**src/rtl/ub_ctrl_pkg.sv**
```systemverilog
// ub_ctrl_pkg: shared types and widths for the unified-buffer schedule controller.
package ub_ctrl_pkg;
  localparam int CTRL_W = 16;
  localparam int NUM_DIMS = 3;
  typedef enum logic [1:0] {IDLE, RUN, DRAIN, DONE} state_e;
  typedef logic [CTRL_W-1:0] ctrl_t;
  typedef logic [NUM_DIMS-1:0][CTRL_W-1:0] ctrl_vars_t;
  // Indices are only visible on the port while the matching strobe is high.
  function automatic ctrl_vars_t pack_vars(input logic en, input ctrl_t x, input ctrl_t y);
    return en ? {y, x, ctrl_t'(0)} : '0;
  endfunction
endpackage

```
**src/rtl/ub_schedule_ctrl_if.sv**
```systemverilog
// ub_schedule_ctrl_if: control inputs and buffer-side strobes/indices of the schedule controller.
interface ub_schedule_ctrl_if import ub_ctrl_pkg::*; ();
  logic flush;
  logic start;
  logic stall;
  logic write_wen;
  ctrl_vars_t write_ctrl_vars;
  logic read_ren;
  ctrl_vars_t read_ctrl_vars;
  logic busy;
  logic done;
  modport master (
    input flush, start, stall,
    output write_wen, write_ctrl_vars, read_ren, read_ctrl_vars, busy, done
  );
  modport slave (
    output flush, start, stall,
    input write_wen, write_ctrl_vars, read_ren, read_ctrl_vars, busy, done
  );
endinterface

```
**src/rtl/ub_loop_counter.sv**
```systemverilog
// ub_loop_counter: two-level loop nest, x innermost, wrapping to zero after the last point.
module ub_loop_counter import ub_ctrl_pkg::*; #(
  parameter int X_EXTENT = 64,
  parameter int Y_EXTENT = 64
) (
  input  logic  clk,
  input  logic  rst_n,
  input  logic  clr,
  input  logic  en,
  output ctrl_t x,
  output ctrl_t y,
  output logic  last
);
  ctrl_t x_q, x_d, y_q, y_d;
  logic x_last, y_last;
  always_comb begin
    x_last = x_q == CTRL_W'(X_EXTENT - 1);
    y_last = y_q == CTRL_W'(Y_EXTENT - 1);
    x_d = clr ? '0 : en ? (x_last ? '0 : x_q + ctrl_t'(1)) : x_q;
    y_d = clr ? '0 : (en && x_last) ? (y_last ? '0 : y_q + ctrl_t'(1)) : y_q;
    last = x_last && y_last;
  end
  always_ff @(posedge clk or negedge rst_n)
    if (!rst_n) begin
      x_q <= '0;
      y_q <= '0;
    end else begin
      x_q <= x_d;
      y_q <= y_d;
    end
  assign x = x_q;
  assign y = y_q;
endmodule

```
**src/rtl/ub_schedule_ctrl.sv**
```systemverilog
// ub_schedule_ctrl: drives producer writes over an X*Y loop nest and replays each
// point as a consumer read RD_DELAY active cycles later.
module ub_schedule_ctrl import ub_ctrl_pkg::*; #(
  parameter int X_EXTENT = 64,
  parameter int Y_EXTENT = 64,
  parameter int RD_DELAY = 2
) (
  input logic clk,
  input logic rst_n,
  ub_schedule_ctrl_if.master bus
);
  state_e state_q, state_d;
  logic [RD_DELAY-1:0] vld_q, vld_d;
  logic wen, ren, wr_last, rd_last;
  ctrl_t wx, wy, rx, ry;
  ub_loop_counter #(.X_EXTENT(X_EXTENT), .Y_EXTENT(Y_EXTENT)) u_wr (
    .clk(clk), .rst_n(rst_n), .clr(bus.flush), .en(wen), .x(wx), .y(wy), .last(wr_last)
  );
  ub_loop_counter #(.X_EXTENT(X_EXTENT), .Y_EXTENT(Y_EXTENT)) u_rd (
    .clk(clk), .rst_n(rst_n), .clr(bus.flush), .en(ren), .x(rx), .y(ry), .last(rd_last)
  );
  always_ff @(posedge clk or negedge rst_n)
    if (!rst_n) begin
      state_q <= IDLE;
      vld_q <= '0;
    end else begin
      state_q <= state_d;
      vld_q <= vld_d;
    end
  // The valid pipe only advances on active cycles, so stalls stretch the delay without losing entries.
  always_comb begin
    state_d = bus.flush ? IDLE :
              state_q == IDLE  ? (bus.start ? RUN : IDLE) :
              state_q == RUN   ? ((wen && wr_last) ? DRAIN : RUN) :
              state_q == DRAIN ? ((ren && rd_last) ? DONE : DRAIN) : IDLE;
    vld_d = bus.flush ? '0 : bus.stall ? vld_q : (vld_q << 1) | RD_DELAY'(wen);
  end
  always_comb begin
    wen = state_q == RUN && !bus.stall;
    ren = vld_q[RD_DELAY-1] && !bus.stall;
    bus.write_wen = wen;
    bus.read_ren = ren;
    bus.write_ctrl_vars = pack_vars(wen, wx, wy);
    bus.read_ctrl_vars = pack_vars(ren, rx, ry);
    bus.busy = state_q == RUN || state_q == DRAIN;
    bus.done = state_q == DONE;
  end
endmodule

```
**src/flat_wrapper.sv**
```systemverilog
// flat-port wrapper written by rule: the top's interface ports become plain ports
module ub_schedule_ctrl_flat import ub_ctrl_pkg::*;
#(
  parameter int X_EXTENT = 64,
  parameter int Y_EXTENT = 64,
  parameter int RD_DELAY = 2
)
  (clk, rst_n, bus_flush, bus_start, bus_stall, bus_write_wen, bus_write_ctrl_vars, bus_read_ren, bus_read_ctrl_vars, bus_busy, bus_done);
  ub_schedule_ctrl_if bus_i ();
  input logic clk;
  input logic rst_n;
  input wire logic [$bits(bus_i.flush)-1:0] bus_flush;
  input wire logic [$bits(bus_i.start)-1:0] bus_start;
  input wire logic [$bits(bus_i.stall)-1:0] bus_stall;
  output wire logic [$bits(bus_i.write_wen)-1:0] bus_write_wen;
  output wire logic [$bits(bus_i.write_ctrl_vars)-1:0] bus_write_ctrl_vars;
  output wire logic [$bits(bus_i.read_ren)-1:0] bus_read_ren;
  output wire logic [$bits(bus_i.read_ctrl_vars)-1:0] bus_read_ctrl_vars;
  output wire logic [$bits(bus_i.busy)-1:0] bus_busy;
  output wire logic [$bits(bus_i.done)-1:0] bus_done;
  assign bus_i.flush = bus_flush;
  assign bus_i.start = bus_start;
  assign bus_i.stall = bus_stall;
  assign bus_write_wen = bus_i.write_wen;
  assign bus_write_ctrl_vars = bus_i.write_ctrl_vars;
  assign bus_read_ren = bus_i.read_ren;
  assign bus_read_ctrl_vars = bus_i.read_ctrl_vars;
  assign bus_busy = bus_i.busy;
  assign bus_done = bus_i.done;
  ub_schedule_ctrl #(.X_EXTENT(X_EXTENT), .Y_EXTENT(Y_EXTENT), .RD_DELAY(RD_DELAY)) u_core (.clk(clk), .rst_n(rst_n), .bus(bus_i));
endmodule
```
**config.mk**
```make
export PLATFORM = asap7
export DESIGN_NAME = ub_schedule_ctrl_flat
export DESIGN_NICKNAME = d
export VERILOG_FILES = /design/src/rtl/ub_ctrl_pkg.sv /design/src/rtl/ub_schedule_ctrl_if.sv /design/src/rtl/ub_loop_counter.sv /design/src/rtl/ub_schedule_ctrl.sv /design/src/flat_wrapper.sv
export SDC_FILE = /design/constraint.sdc
export NUM_CORES = 1
export LEC_CHECK = 0
export ABC_AREA = 1
export BUFFER_PORTS_ARGS = -buffer_cell BUFx2_ASAP7_75t_R
export CAP_MARGIN = 5
export CORE_MARGIN = 1
export CORE_UTILIZATION = 62
export CORNER = BC
export CTS_BUF_LIST = BUFx16f_ASAP7_75t_R
export DETAILED_ROUTE_END_ITERATION = 8
export PLACE_DENSITY = 0.93
export SLEW_MARGIN = 20
export SYNTH_ARGS = -nofsm -noshare
export SYNTH_HDL_FRONTEND = slang
export SYNTH_SLANG_ARGS = --single-unit
```
**constraint.sdc**
```tcl
# times in ps, capacitances in fF
create_clock -name clk -period 550 [get_ports clk]
set_input_delay 55 -clock clk [delete_from_list [all_inputs] [get_ports clk]]
set_output_delay 55 -clock clk [all_outputs]
set_load 1 [all_outputs]
```
==> Word-level counts from Yosys, hierarchy flattened <==
Index checks and enable logic that the tools add are counted.
{ "totals": {"in_bits": 5, "regBits": 68, "out_inout_bits": 100, "wordCells": 57} }
{ "op_classes": {"eq_ne": 8, "mux": 23, "reduce_logical": 15, "bitwise": 1, "add_sub_neg": 4} }
{ "ops": {"columns": ["operator", "n"], "rows": [
  ["16-bit two-way mux", 12],
  ["48-bit two-way mux", 2],
  ["16-bit by 1-bit adder with 16-bit output (second input constant)", 4],
  ["16-bit by 6-bit == test with 1-bit output (second input constant)", 4],
  ["2-bit two-way mux", 7],
  ["1-bit logical AND", 8],
  ["2-bit nonzero test", 4],
  ["2-bit == test (second input constant)", 2],
  ["2-bit by 1-bit == test with 1-bit output (second input constant)", 1],
  ["2-bit zero test", 1],
  ["1-bit two-way mux", 2],
  ["2-bit != test (second input constant)", 1],
  ["2-bit by 1-bit OR with 2-bit output", 1],
  ["1-bit zero test", 1],
  ["1-bit logical OR", 1]
]} }

==> Depth between registers and ports, before layout <==
Gate-level depths: netlist (run 1).
{ "logic_depth": {"word_depth": 8, "depth_mapped": 12, "ltp_nobuf": 10} }

==> Hierarchy <==
From an unflattened synthesis (run 1), not the netlist that was laid out.
{ "unflattened": {"hier_cells": 687, "area_unflattened_um2": 85.366} }
{ "by_module_without_submodules": {"columns": ["mod", "area_each_um2", "instances", "seq_area_each_um2", "cells_per_inst"], "rows": [
  ["ub_loop_counter", 36.435, 2, 12.131, 277],
  ["ub_schedule_ctrl", 12.495, 1, 1.516, 133]
]} }

==> Least setup slack after synthesis (run 1) <==
Ideal clock, no wire load.
{ "synth_path": {"kind": "register to output", "from": "reg u_core.state_q[1]", "to": "out bus_write_ctrl_vars[25]", "required_ps": 495.0, "path_buffers": 2, "stages_incl_launch_ff": 7, "arrival_ps": 165.0, "path_slack_ps": 330.0, "cell_sequence": "DFFASRHQNx1 INVx2 NOR2x2 NAND2x2 BUFx3 BUFx2 NOR2x1"} }
{ "synth_via": {"elab_chain_cells": 3} }
{ "synth_lines": {"columns": ["item", "line", "text"], "rows": [
  ["start, declared", "ub_schedule_ctrl.sv:12", "state_e state_q, state_d;"],
  ["start signal, assigned", "ub_schedule_ctrl.sv:27", "state_q <= state_d;"],
  ["2-bit by 1-bit == test with 1-bit output", "ub_schedule_ctrl.sv:39", "wen = state_q == RUN && !bus.stall;"],
  ["1-bit logical AND", "ub_schedule_ctrl.sv:39", null],
  ["48-bit two-way mux", "ub_ctrl_pkg.sv:10", "return en ? {y, x, ctrl_t'(0)} : '0;"],
  ["end, declared", "flat_wrapper.sv:16", "output wire logic [$bits(bus_i.write_ctrl_vars)-1:0] bus_write_ctrl_vars;"]
]} }
No other way between the ends.

==> Final worst setup path (run 1) <==
{ "layout_path": {"from": "reg u_core.vld_q[1]", "to": "out bus_read_ctrl_vars[16]"} }
{ "layout_via": {"elab_chain_cells": 2} }
{ "layout_lines": {"columns": ["item", "line", "text"], "rows": [
  ["start, declared", "ub_schedule_ctrl.sv:13", "logic [RD_DELAY-1:0] vld_q, vld_d;"],
  ["start signal, assigned", "ub_schedule_ctrl.sv:28", "vld_q <= vld_d;"],
  ["1-bit logical AND", "ub_schedule_ctrl.sv:40", "ren = vld_q[RD_DELAY-1] && !bus.stall;"],
  ["48-bit two-way mux", "ub_ctrl_pkg.sv:10", null],
  ["end, declared", "flat_wrapper.sv:18", "output wire logic [$bits(bus_i.read_ctrl_vars)-1:0] bus_read_ctrl_vars;"]
]} }
No other way between the ends.

==> results.md, run 1 <==
Critical path:
- The most critical setup path has its endpoint at bus_read_ctrl_vars[16].
- The worst register-to-register path begins at u_core.state_q[1]$_DFF_PN0_.
- The data required time of the worst path is 495 ps.
- In this run the worst path has a maximum fanout of 31.
- The worst setup path is launched from a flip-flop.
- Measured in cells, the most critical reg-to-reg path has a length of 9.
- The critical register-to-register path endpoint is u_core.u_wr.y[14]$_DFFE_PN0P_.
- The arrival time reported for the critical path endpoint is 259 ps.
- The category of the worst setup path capture point is an output pin.
- By startpoint and endpoint, the worst setup path is classified as flip-flop to output pin.
- Across all register-to-register paths, the minimum setup slack is 244 ps.
- Tracing the worst setup path back leads to its startpoint at u_core.vld_q[1]$_DFFE_PN0P_.

Timing:
- Setup repair after global routing left no endpoint under its margin.
- The final hold slack is 36.12 ps.
- The final count of pins violating max slew is 0.
- The sum of negative setup slack is 0 ps.
- Derived from the worst setup path, the maximum achievable clock frequency is 3186 MHz.
- The number of failing hold endpoints at the final stage is 0.
- Once routing completed, OpenROAD measured the worst setup slack at 236.1 ps.
- At the pin with the least slew margin, the transition time is 224.3 ps.
- Setup violations remaining at the end of the flow were counted as 0.
- Subtracting the final worst setup slack from the clock period gives 313.9 ps.
- The worst max-slew margin expressed relative to the limit is 0.2991.
- On the final layout, the worst clock skew is 3.233 ps.
- In the finished design, the share of the clock period the worst path needs comes to 0.5707.

Finish:
- The share of layout cells above drive strength 1 is 0.2476.
- Relative to the synthesized area, the layout overhead comes to 14.10%.
- The total of fill cells in the finished design is 559.
- The repair_antennas step left the layout with diodes totalling 0.
- The number of nets in the layout is 724.
- The finished cells cover 84.83 um2.
- For this run, the share of the core covered by cells in the final layout is 0.7201.

Global routing:
- For this run, the total global-route usage over all layers was measured as 0.1029.
- The maximum number of pins on one net before global-route repair is 69.
- Summed over all layers, the global routing overflow is 0.
- The first global-routing pass estimated 2280 um of wire.
- The via count of the first global-routing pass came to 5111.

Synthesis:
- In this run, synthesis produced a sequential element count of 68.
- Sorting the synthesized cells by how often they occur yields NOR2x1_ASAP7_75t_R (92), NAND2x1_ASAP7_75t_R (69), DFFASRHQNx1_ASAP7_75t_R (68).
- The most used flip-flop cell after synthesis is DFFASRHQNx1_ASAP7_75t_R.
- By area the synthesized netlist is led by DFFASRHQNx1_ASAP7_75t_R (35%), NOR2x1_ASAP7_75t_R (11%), NAND2x1_ASAP7_75t_R (8.1%), OAI21x1_ASAP7_75t_R (6.1%), AND2x2_ASAP7_75t_R (5.5%).
- The sequential fraction of the synthesis area is 0.3467.
- The share of the synthesized area in the top cell type is 0.3467.
- The synthesized design spends more area on one cell type than any other, namely DFFASRHQNx1_ASAP7_75t_R.
- For this run, the number of Yosys warnings is 1.
- The synthesized area is 74.34 um2.
- In the post-synthesis netlist, the cell with the most instances is NOR2x1_ASAP7_75t_R.
- After synthesis, the mean cell area works out to 0.1249 um2.
- The cell count after synthesis came out at 595.
- The count of unique library cells instantiated by Yosys is 40.
- In the synthesized netlist the async set-or-reset flop fraction comes to 1.000.

Route:
- The number of DRC markers after the initial detailed-route iteration is 110.
- Dividing the detail-routed wire length by the instance count gives 1.711 um.
- The overall via count from detail_route is 5192.
- The wire length reported by the detailed router is 1374 um.
- The first TritonRoute pass finished after 4 iterations.
- Once detail routing completed, the nets flagged for antenna violations numbered 0.
- The average vias per placed instance is 6.466.
- The remaining design rule violation count is 0.

Clock tree:
- The deepest level of the CTS H-tree is 3.
- Clock-pin slew was measured on the worst setup and hold paths at 8 ps.
- In this run, CTS created clock tree buffers numbering 9.
- The clock tree from TritonCTS is built.
- The number of gates resized after CTS was 0.
- The maximum count of clock buffers along a single path is 2.
- The number of clock sinks is 68.
- The buffers inserted during post-CTS setup optimization is 0.
- The count of hold buffers inserted by post-cts repair is 0.
- The clock latency on the worst-skew pair is 37 ps.
- The CTS root buffer is BUFx16f_ASAP7_75t_R.

Placement:
- The count of buffers added on input and output ports is 72.
- The area after detailed placement is 81.62 um2.
- The congestion estimate from routability-driven global placement came to 0.5529.
- Detailed placement finished with a half-perimeter wire length of 1026 um.
- At the placement stage, the worst setup path has a slack of 234.1 ps.

Hold path:
- In this run the worst hold path is classified as input port to flip-flop.

Die:
- The total die area is 167.7 um2.
- Pin placement for this block handled 105 I/O pins.
- The total core area is 117.8 um2.
- The initial utilization of the core area, before any placement, comes to 0.6311.
- The number of core rows is 40.
- Measured along the x axis, the die boundary spans 12.95 um.
- The height of the chip is 12.95 um.

Power and ir drop:
- The power density normalized to cell area is 4457 mW/mm2.
- The maximum ir drop on the vdd rail is 3.008 mV.
- The power share of the clock group is 0.618.
- The fraction of power spent switching nets is 0.3000.
- The leakage power total is 41.67 nW.
- For this design the total switching power over the nets is 0.1134 mW.
- The power share of the combinational group is 0.095.
- The internal power component is 0.2646 mW.
- The share of total power dissipated in sequential elements is 0.288.

Job:
- The number of maximum-capacitance constraint violations is 0.

Outcome:
- The run finished with clean final reports.
-- power groups by stage --
stage	Clock (mW)	Sequential (mW)	Combinational, mW
after detailed placement	0	0.110	0.0352
after floorplan	0	0.110	0.0358
after global routing	0.241	0.109	0.0380
after CTS	0.235	0.109	0.0353
final	0.234	0.109	0.0357
after global placement	0	0.110	0.0347
-- layer usage --
layer / vias to the layer above / track usage / wire length [um]
M7: - / 0 / 0
M6: 0 / 0 / 0
M5: 0 / 0.02669 / 48
M4: 73 / 0.03374 / 149
M3: 352 / 0.2316 / 738
M2: 2772 / 0.2079 / 436
M1: 1995 / - / -
-- critical path, cell delays in order, from the launching register on --
cell                     delay, ps
DFFASRHQNx1_ASAP7_75t_R         44
NOR2x1_ASAP7_75t_R              59
INVx1_ASAP7_75t_R               70
NOR2x1_ASAP7_75t_R              19
BUFx2_ASAP7_75t_R               19
-- stage by stage --
stage	power, mW	std cells
after global routing	0.3875	803
final	0.3781	803
after detailed placement	0.1457	788
after global placement	0.1450	788
after CTS	0.3788	803
after floorplan	0.1454	693
-- how the worst min path moves through the flow --
| stage | start | end | slack, ps | cells past startpoint |
|---|---|---|---|---|
| floorplan | rst_n | u_core.state_q[0]$_DFF_PN0_ | 38 | 0 |
| global placement | u_core.u_wr.y[5]$_DFFE_PN0P_ | u_core.u_wr.y[5]$_DFFE_PN0P_ | 44 | 1 |
| detailed placement | u_core.u_wr.y[3]$_DFFE_PN0P_ | u_core.u_wr.y[3]$_DFFE_PN0P_ | 44 | 1 |
| CTS | bus_stall | u_core.state_q[0]$_DFF_PN0_ | 36 | 3 |
| global route | bus_stall | u_core.state_q[0]$_DFF_PN0_ | 36 | 3 |
| finish | bus_stall | u_core.state_q[0]$_DFF_PN0_ | 36 | 3 |
-- cell usage in the layout, fill, tap and decap left out, types with 4 or more instances in the layout --
cell / count
AO21x1_ASAP7_75t_R: 20
OR4x1_ASAP7_75t_R: 6
OA211x2_ASAP7_75t_R: 4
NAND3x1_ASAP7_75t_R: 12
BUFx2_ASAP7_75t_R: 72
NOR2x2_ASAP7_75t_R: 13
AND3x1_ASAP7_75t_R: 31
INVx2_ASAP7_75t_R: 7
AND2x2_ASAP7_75t_R: 47
INVx1_ASAP7_75t_R: 64
NOR2x1_ASAP7_75t_R: 92
NAND2x1_ASAP7_75t_R: 69
TIELOx1_ASAP7_75t_R: 32
TIEHIx1_ASAP7_75t_R: 68
AND4x1_ASAP7_75t_R: 8
DFFASRHQNx1_ASAP7_75t_R: 68
NAND2x2_ASAP7_75t_R: 9
AOI21x1_ASAP7_75t_R: 19
OAI21x1_ASAP7_75t_R: 39
NOR3x1_ASAP7_75t_R: 7
BUFx16f_ASAP7_75t_R: 9
-- registers in the layout (all words and copies together) (netlist names) --
name and flops:
u_core.state_q 2, u_core.u_rd.x 16, u_core.u_rd.y 16, u_core.u_wr.x 16
u_core.u_wr.y 16, u_core.vld_q 2
-- logic make-up after synthesis --
family	count (synthesis)	synth area share
simple gates	307	0.4058
other cells	2	0.001177
flops	68	0.3467
buf+inv	126	0.1063
xor+xnor	3	0.006472
compound gates	89	0.1336
-- cell type report --
class                           count  area (um2)  share of cell area
Multi-Input combinational cell    399       40.58              0.4783
Sequential cell                    68       25.78              0.3039
Timing Repair Buffer               73       5.336             0.06291
Tie cell                          100       4.374             0.05156
Inverter                           68       3.222             0.03799
Clock buffer                        9       2.887             0.03403
Tap cell                           80       2.333             0.02750
Clock inverter                      6      0.3208            0.003781
Power figures use the tool's default switching activity.
==> inputs of run 2 (changes only) <==
--- a/config.mk
+++ b/config.mk
@@ -9,11 +9,11 @@
 export BUFFER_PORTS_ARGS = -buffer_cell BUFx2_ASAP7_75t_R
 export CAP_MARGIN = 5
 export CORE_MARGIN = 1
-export CORE_UTILIZATION = 62
+export CORE_UTILIZATION = 57
 export CORNER = BC
 export CTS_BUF_LIST = BUFx16f_ASAP7_75t_R
 export DETAILED_ROUTE_END_ITERATION = 8
-export PLACE_DENSITY = 0.93
+export PLACE_DENSITY = 0.87
 export SLEW_MARGIN = 20
 export SYNTH_ARGS = -nofsm -noshare
 export SYNTH_HDL_FRONTEND = slang
==> constraint.sdc (replaced) <==
# times in ps, capacitances in fF
create_clock -name clk -period 320 [get_ports clk]
set_input_delay 32 -clock clk [delete_from_list [all_inputs] [get_ports clk]]
set_output_delay 32 -clock clk [all_outputs]
set_load 1 [all_outputs]
==> run 2 against run 1 <==
Core utilization is 5.8 points lower; via count is 0.54% higher; first-iteration DRC count is 6.4% lower; critical path type unchanged; clock skew is 0.73 ps higher.
==> results.md, run 2 (same netlist as run 1, synthesis figures left out) <==
Outcome:
- The run finished with clean final reports.

Timing:
- The final setup skew came to 3.962 ps (+0.7295 ps).
- The number of failing hold endpoints at the final stage came to 0 (unchanged).
- The shortest clock period the worst path allows after layout is 267.6 ps.
- The setup-violating endpoint count in the final report came to 0 (unchanged).
- The worst max-slew margin expressed relative to the limit is 0.2061 (-0.09296).
- The share of the cycle needed by the critical path after routing is 0.8361.
- The final count of pins violating max slew is 0 (unchanged).
- The slew at the pin closest to its max-slew limit came to 254.0 ps (+29.75 ps).
- The final hold slack came to 14.51 ps (-21.61 ps).
- The sum of negative setup slack is 0 ps (unchanged).
- Derived from the worst setup path, the maximum achievable clock frequency is 3738 MHz.
- Setup repair after global routing left no endpoint under its margin.

Hold path:
- The startpoint identified for the worst hold timing path is bus_stall.
- The count of cells along the worst hold path is 3 (unchanged).
- The tightest min-delay check is of the input port to flip-flop type.
- For hold timing, the worst endpoint is u_core.state_q[0]$_DFF_PN0_.

Clock tree:
- The clock latency on the worst-skew pair came to 38 ps (about the same).
- The buffers inserted during post-CTS setup optimization came to 0 (unchanged).
- TritonCTS built the clock tree.
- The count of hold buffers inserted by post-cts repair was 0 (unchanged).
- The deepest level of the CTS H-tree is 3 (unchanged).
- The clock transition at the register clock pins on the worst setup and hold paths after CTS was 8 ps (about the same).
- The cell sitting at the root of the clock tree is a BUFx16f_ASAP7_75t_R.
- The maximum count of clock buffers along a single path is 2 (unchanged).
- The number of clock sinks is 68 (unchanged).
- The count of instances resized after the clock tree is built is 0 (unchanged).
- The CTS buffer count is 9 (unchanged).

Power and ir drop:
- The maximum ir drop on the vdd rail is 3.721 mV (+24%).
- The total chip power is 0.6595 mW (+74%).
- The power density normalized to cell area is 7716 mW/mm2 (+73%).
- The leakage power total came to 42.28 nW (+1.5%).

Global routing:
- The total congestion overflow after global routing is 0 (unchanged).
- The first-pass GRT wire length is 2310 um (+1.3%).
- The total global routing track utilization was 0.09834 (-0.004611).
- The via count of the first global-routing pass is 5092 (-0.37%).
- The maximum number of pins on one net before global-route repair is 69 (unchanged).

Critical path:
- The start-to-end type of the worst setup path is flip-flop to output pin.
- The data required time of the worst path is 288 ps (-207 ps).
- The endpoint identified for the worst register-to-register timing path is u_core.u_wr.y[14]$_DFFE_PN0P_.
- The arrival time reported for the critical path endpoint was 236 ps (-23 ps).
- The largest fanout on the critical path is 27 (-13%).
- The reg2reg setup slack is 60 ps (-184 ps).
- The worst register-to-register path begins at u_core.state_q[1]$_DFF_PN0_.
- The cell depth of the worst flop-to-flop path is 9 (unchanged).
- The category of the worst setup path capture point is an output pin.
- The type of element launching the critical path is a flip-flop.

Finish:
- The number of diodes added for antenna fixing came to 0 (unchanged).
- The design area came to 85.48 um2 (+0.77%).
- Relative to the synthesized area, the layout overhead comes to 14.98%.
- The total of fill cells in the finished design was 681 (+22%).
- In the layout the commonest cells are NOR2x1_ASAP7_75t_R (92), BUFx2_ASAP7_75t_R (72), NAND2x1_ASAP7_75t_R (69).
- The number of nets in the layout is 728 (+0.55%).
- The most common library cell in the layout ignoring fill and taps is NOR2x1_ASAP7_75t_R.
- The share of layout cells above drive strength 1 is 0.2545 (+0.006891).

Route:
- The detailed-routing iteration count for the pre-antenna-repair pass was 3 (-1).
- The wire length reported by the detailed router is 1398 um (+1.7%).
- The remaining design rule violation count is 0 (unchanged).
- The number of DRC markers after the initial detailed-route iteration came to 103 (-6.4%).
- The average vias per placed instance came to 6.436 (-0.45%).
- The overall via count from detail_route was 5220 (+0.54%).
- The routed length per instance came to 1.724 um (+0.74%).
- The post-route antenna net violation count is 0 (unchanged).

Die:
- The total die area came to 180.1 um2 (+7.4%).
- The height of the chip is 13.42 um (+3.6%).
- The overall die width is 13.42 um (+3.6%).
- The total core area is 129.2 um2 (+9.7%).
- The count of boundary I/O pins is 105 (unchanged).
- The number of core rows is 42 (+5.0%).
- The initial cell density of the core is 0.5754 (-0.05569).

Placement:
- The last weighted congestion value of the routability-driven placer is 0.5379 (-2.7%).
- The number of port buffers came to 72 (unchanged).
- The HPWL after detailed placement is 1070 um (+4.3%).
- The area after detailed placement came to 82.20 um2 (+0.71%).

Job:
- The number of maximum-capacitance constraint violations was 0 (unchanged).
[run 2: critical path, stage by stage, from the launching register on]
cell                     delay [ps]
DFFASRHQNx1_ASAP7_75t_R          53
INVx2_ASAP7_75t_R                13
NOR2x2_ASAP7_75t_R               13
NAND2x2_ASAP7_75t_R              40
BUFx6f_ASAP7_75t_R               31
NOR2x1_ASAP7_75t_R               17
BUFx2_ASAP7_75t_R                18
[run 2: worst max path at each step]
stage,cells past startpoint,from,to
floorplan,11,u_core.u_wr.x[5]$_DFFE_PN0P_,u_core.u_wr.y[14]$_DFFE_PN0P_
global placement,9,u_core.state_q[1]$_DFF_PN0_,u_core.u_wr.y[14]$_DFFE_PN0P_
detailed placement,9,u_core.state_q[1]$_DFF_PN0_,u_core.u_wr.y[14]$_DFFE_PN0P_
CTS,6,u_core.state_q[1]$_DFF_PN0_,bus_write_ctrl_vars[16]
global route,6,u_core.state_q[1]$_DFF_PN0_,bus_write_ctrl_vars[16]
finish,6,u_core.state_q[1]$_DFF_PN0_,bus_write_ctrl_vars[26]
[run 2: layer usage]
layer  routed length, um  GRT usage  share of wire  vias to the layer above
M3                   731     0.2106           0.52                      334
M4                   138    0.02973          0.099                       68
M1                     -          -              -                     2003
M6                     0          0              0                        0
M2                   470     0.2028           0.34                     2815
M5                    58    0.03689          0.041                        0
M7                     0          0              0                        -
[run 2: final cells by class]
class                           instances  area, um2  share of cell area
Sequential cell                        68      25.78              0.3016
Timing Repair Buffer                   77      5.803             0.06788
Clock buffer                            9      2.887             0.03377
Clock inverter                          6     0.3937            0.004605
Tap cell                               84      2.449             0.02865
Tie cell                              100      4.374             0.05117
Inverter                               68      3.222             0.03769
Multi-Input combinational cell        399      40.58              0.4747
[run 2: power breakdown]
group	internal, mW	leakage [nW]	switching (mW)	total (mW)
sequential	0.182	6.79	0.00524	0.187
clock	0.262	3.18	0.149	0.410
combinational	0.0144	32.3	0.0479	0.0624
total	0.458	42.3	0.202	0.660
[run 2: metrics by stage]
stage | instances | setup WS (ps) | utilization
after detailed placement | 796 | 65.21 | 0.6362
after global routing | 811 | 46.41 | 0.6616
after CTS | 811 | 55.36 | 0.6616
after floorplan | 693 | 121.2 | -
after global placement | 796 | 70.16 | 0.6362
final | 811 | 52.45 | 0.6616
==> inputs of run 3 (changes only) <==
==> constraint.sdc (replaced) <==
# times in ps, capacitances in fF
create_clock -name clk -period 275 [get_ports clk]
set_input_delay 27.5 -clock clk [delete_from_list [all_inputs] [get_ports clk]]
set_output_delay 27.5 -clock clk [all_outputs]
set_load 1 [all_outputs]
==> run 3 against run 2 <==
Clock-buffer cell count stayed put; register-to-register slack got worse by 18 ps; sequential power grew 16%; clock power increased by 17%; clock skew down 0.55 ps; via count decreased by 0.82%; first-iteration DRC count is 13% higher; wire length unchanged; final cell count is 0.99% higher; die area stayed put; design area up 0.84%; non-clock buffer count up 7; largest power group unchanged.
==> results.md, run 3 (same netlist as run 1, synthesis figures left out) <==
Timing:
- The setup-violating endpoint count in the final report came to 0 (unchanged).
- The sum of negative setup slack was 0 ps (unchanged).
- The shortest clock period the worst path allows after layout is 242.3 ps.
- The slew at the pin closest to its max-slew limit is 124.1 ps (-129.9 ps).
- The worst max-slew margin expressed relative to the limit is 0.6121 (+0.4060).
- For this run, the top clock speed supported by timing is 4127 MHz.
- In the finished design, the share of the clock period the worst path needs comes to 0.8811.
- The number of failing hold endpoints at the final stage is 0 (unchanged).
- The final hold slack is 9.956 ps (-4.554 ps).
- The final setup skew is 3.411 ps (-0.5510 ps).
- Setup repair after global routing left no endpoint under its margin.
- The final count of pins violating max slew is 0 (unchanged).

Critical path:
- The peak per-stage delay on the critical path was 53 ps (about the same).
- The launching instance or port of the critical path is u_core.state_q[1]$_DFF_PN0_.
- The arrival time reported for the critical path endpoint is 215 ps (-21 ps).
- On the critical path, the stage with the largest delay is an instance of DFFASRHQNx1_ASAP7_75t_R.
- The type of element launching the critical path is a flip-flop.
- The reg2reg setup slack was 42 ps (-18 ps).
- The worst setup path is of the flip-flop to output pin kind.
- The data required time of the worst path was 248 ps (-40 ps).
- The launch instance of the worst register-to-register path is u_core.u_wr.x[2]$_DFFE_PN0P_.
- STA classifies the critical path endpoint as an output pin.
- The largest fanout on the critical path is 42 (+56%).
- The cell depth of the worst flop-to-flop path is 10 (+1).
- Walking the worst path, the cells encountered are INVx2, NOR2x2, NAND2x2, BUFx6f, NOR2x1, BUFx2.

Die:
- The initial cell density of the core was 0.5754 (unchanged).
- The height of the chip is 13.42 um (unchanged).
- The total core area was 129.2 um2 (unchanged).
- The total die area is 180.1 um2 (unchanged).
- The overall die width is 13.42 um (unchanged).
- The count of boundary I/O pins is 105 (unchanged).
- The number of core rows is 42 (unchanged).

Clock tree:
- The CTS buffer count is 9 (unchanged).
- The count of hold buffers inserted by post-cts repair was 0 (unchanged).
- The CTS root buffer is BUFx16f_ASAP7_75t_R.
- The buffers inserted during post-CTS setup optimization came to 0 (unchanged).
- The clock latency on the worst-skew pair was 38 ps (about the same).
- The clock transition at the register clock pins on the worst setup and hold paths after CTS is 8 ps (about the same).
- TritonCTS built the clock tree.
- The maximum count of clock buffers along a single path is 2 (unchanged).
- The number of clock sinks is 68 (unchanged).
- The count of instances resized after the clock tree is built is 0 (unchanged).
- The deepest level of the CTS H-tree is 3 (unchanged).

Global routing:
- The most crowded layer after global routing is M3.
- The maximum number of pins on one net before global-route repair is 43 (-38%).
- The global-route track usage on M2 is 0.2013 (-0.001504).
- The via count of the first global-routing pass was 5166 (+1.5%).
- The total global routing track utilization is 0.09855 (+0.0002130).
- The total congestion overflow after global routing came to 0 (unchanged).
- The first-pass GRT wire length is 2321 um (+0.48%).
- The M4 routing resource usage after global routing was 0.03617 (+0.006434).
- The global routing M3 resource utilization came to 0.2118 (+0.001197).

Route:
- The detailed-routing iteration count for the pre-antenna-repair pass came to 4 (+1).
- The post-route antenna net violation count is 0 (unchanged).
- The overall via count from detail_route is 5177 (-0.82%).
- The wire length reported by the detailed router is 1398 um (unchanged).
- The number of DRC markers after the initial detailed-route iteration is 116 (+13%).
- The average vias per placed instance is 6.321 (-1.8%).
- The routed length per instance is 1.707 um (-0.98%).
- The remaining design rule violation count is 0 (unchanged).

Power and ir drop:
- The fraction of power spent switching nets came to 0.3057 (-0.0004023).
- The leakage power total was 43.04 nW (+1.8%).
- The power share of the clock group is 0.621 (about the same).
- The power density normalized to cell area is 8943 mW/mm2 (+16%).
- The proportion of power drawn by flip-flops and latches is 0.282 (about the same).
- The internal power component is 0.5352 mW (+17%).
- The switching power is 0.2357 mW (+17%).
- The power share of the combinational group was 0.097 (+0.002).
- The maximum ir drop on the vdd rail is 3.846 mV (+3.4%).

Placement:
- The number of port buffers is 72 (unchanged).
- The last weighted congestion value of the routability-driven placer came to 0.5332 (-0.87%).
- The HPWL after detailed placement is 1077 um (+0.65%).
- The area after detailed placement is 82.87 um2 (+0.82%).

Outcome:
- The flow ran to the end, and the final reports show no timing, DRC or antenna violations.

Finish:
- Leaving out fill and tap cells, the most frequent cell in the layout is NOR2x1_ASAP7_75t_R.
- The end-of-flow core utilization is 0.6671 (+0.005529).
- The number of diodes added for antenna fixing is 0 (unchanged).
- In the layout the commonest cells are NOR2x1_ASAP7_75t_R (92), BUFx2_ASAP7_75t_R (72), NAND2x1_ASAP7_75t_R (69).
- The share of layout cells above drive strength 1 is 0.2599 (+0.005394).
- The total of fill cells in the finished design came to 693 (+1.8%).
- The design area is 86.20 um2 (+0.84%).
- The number of nets in the layout is 735 (+0.96%).
- The layout overhead on the synthesized area is 15.95%.

Job:
- The number of maximum-capacitance constraint violations is 0 (unchanged).

Hold path:
- The worst hold path begins at bus_stall.
- The count of cells along the worst hold path is 3 (unchanged).
- The class of the most critical hold timing path is input port to flip-flop.
==> run 3: changes by cell type in the layout (fill, tap and decap cells not counted), sizes merged <==
cell | before | now
BUF | 86 | 93
INV | 74 | 75
==> run 3: final timing paths <==
path / to
worst max-delay path: bus_write_ctrl_vars[43]
worst min-delay path: u_core.state_q[0]$_DFF_PN0_
worst max register to register: u_core.u_wr.y[14]$_DFFE_PN0P_
worst min register to register: u_core.u_wr.y[5]$_DFFE_PN0P_
max in group asynchronous: u_core.u_rd.y[3]$_DFFE_PN0P_
min in group asynchronous: u_core.u_rd.x[4]$_DFFE_PN0P_
==> run 3: per-stage QoR <==
step           power (mW)  worst slack [ps]  instances
6_report           0.7709             32.69        819
4_1_cts            0.7721             32.75        819
3_3_place_gp       0.2941             51.16        803
3_5_place_dp       0.2953             47.05        803
2_1_floorplan      0.2908             76.20        693
5_1_grt            0.7900             22.99        819
==> run 3: final cells by class <==
type	count	area, um2	share of cell area
well taps	84	2.449	0.02842
flip-flops and latches	68	25.78	0.2991
clock inverters	7	0.4374	0.005074
multi-input cells	399	40.58	0.4707
tie cells	100	4.374	0.05074
clock buffers	9	2.887	0.03349
inverters	68	3.222	0.03738
repair buffers	84	6.474	0.07510
==> run 3: worst max-delay path, delay by kind of cell, from the launching register on <==
| family | cells | cell delay, ps |
|---|---|---|
| simple gates | 3 | 44 |
| flops | 1 | 53 |
| buf+inv | 3 | 58 |
==> run 3: per-layer routing <==
metal	routed length [um]	part of all wire
M7	0	0
M6	0	0
M5	50	0.036
M4	150	0.11
M3	728	0.52
M2	469	0.34
==> run 3: power by group through the flow <==
stage	Combinational [mW]	Clock, mW	Sequential (mW)
after CTS	0.0744	0.480	0.218
final	0.0749	0.479	0.217
after detailed placement	0.0743	0	0.221
after global routing	0.0794	0.493	0.217
after global placement	0.0733	0	0.221
after floorplan	0.0716	0	0.219
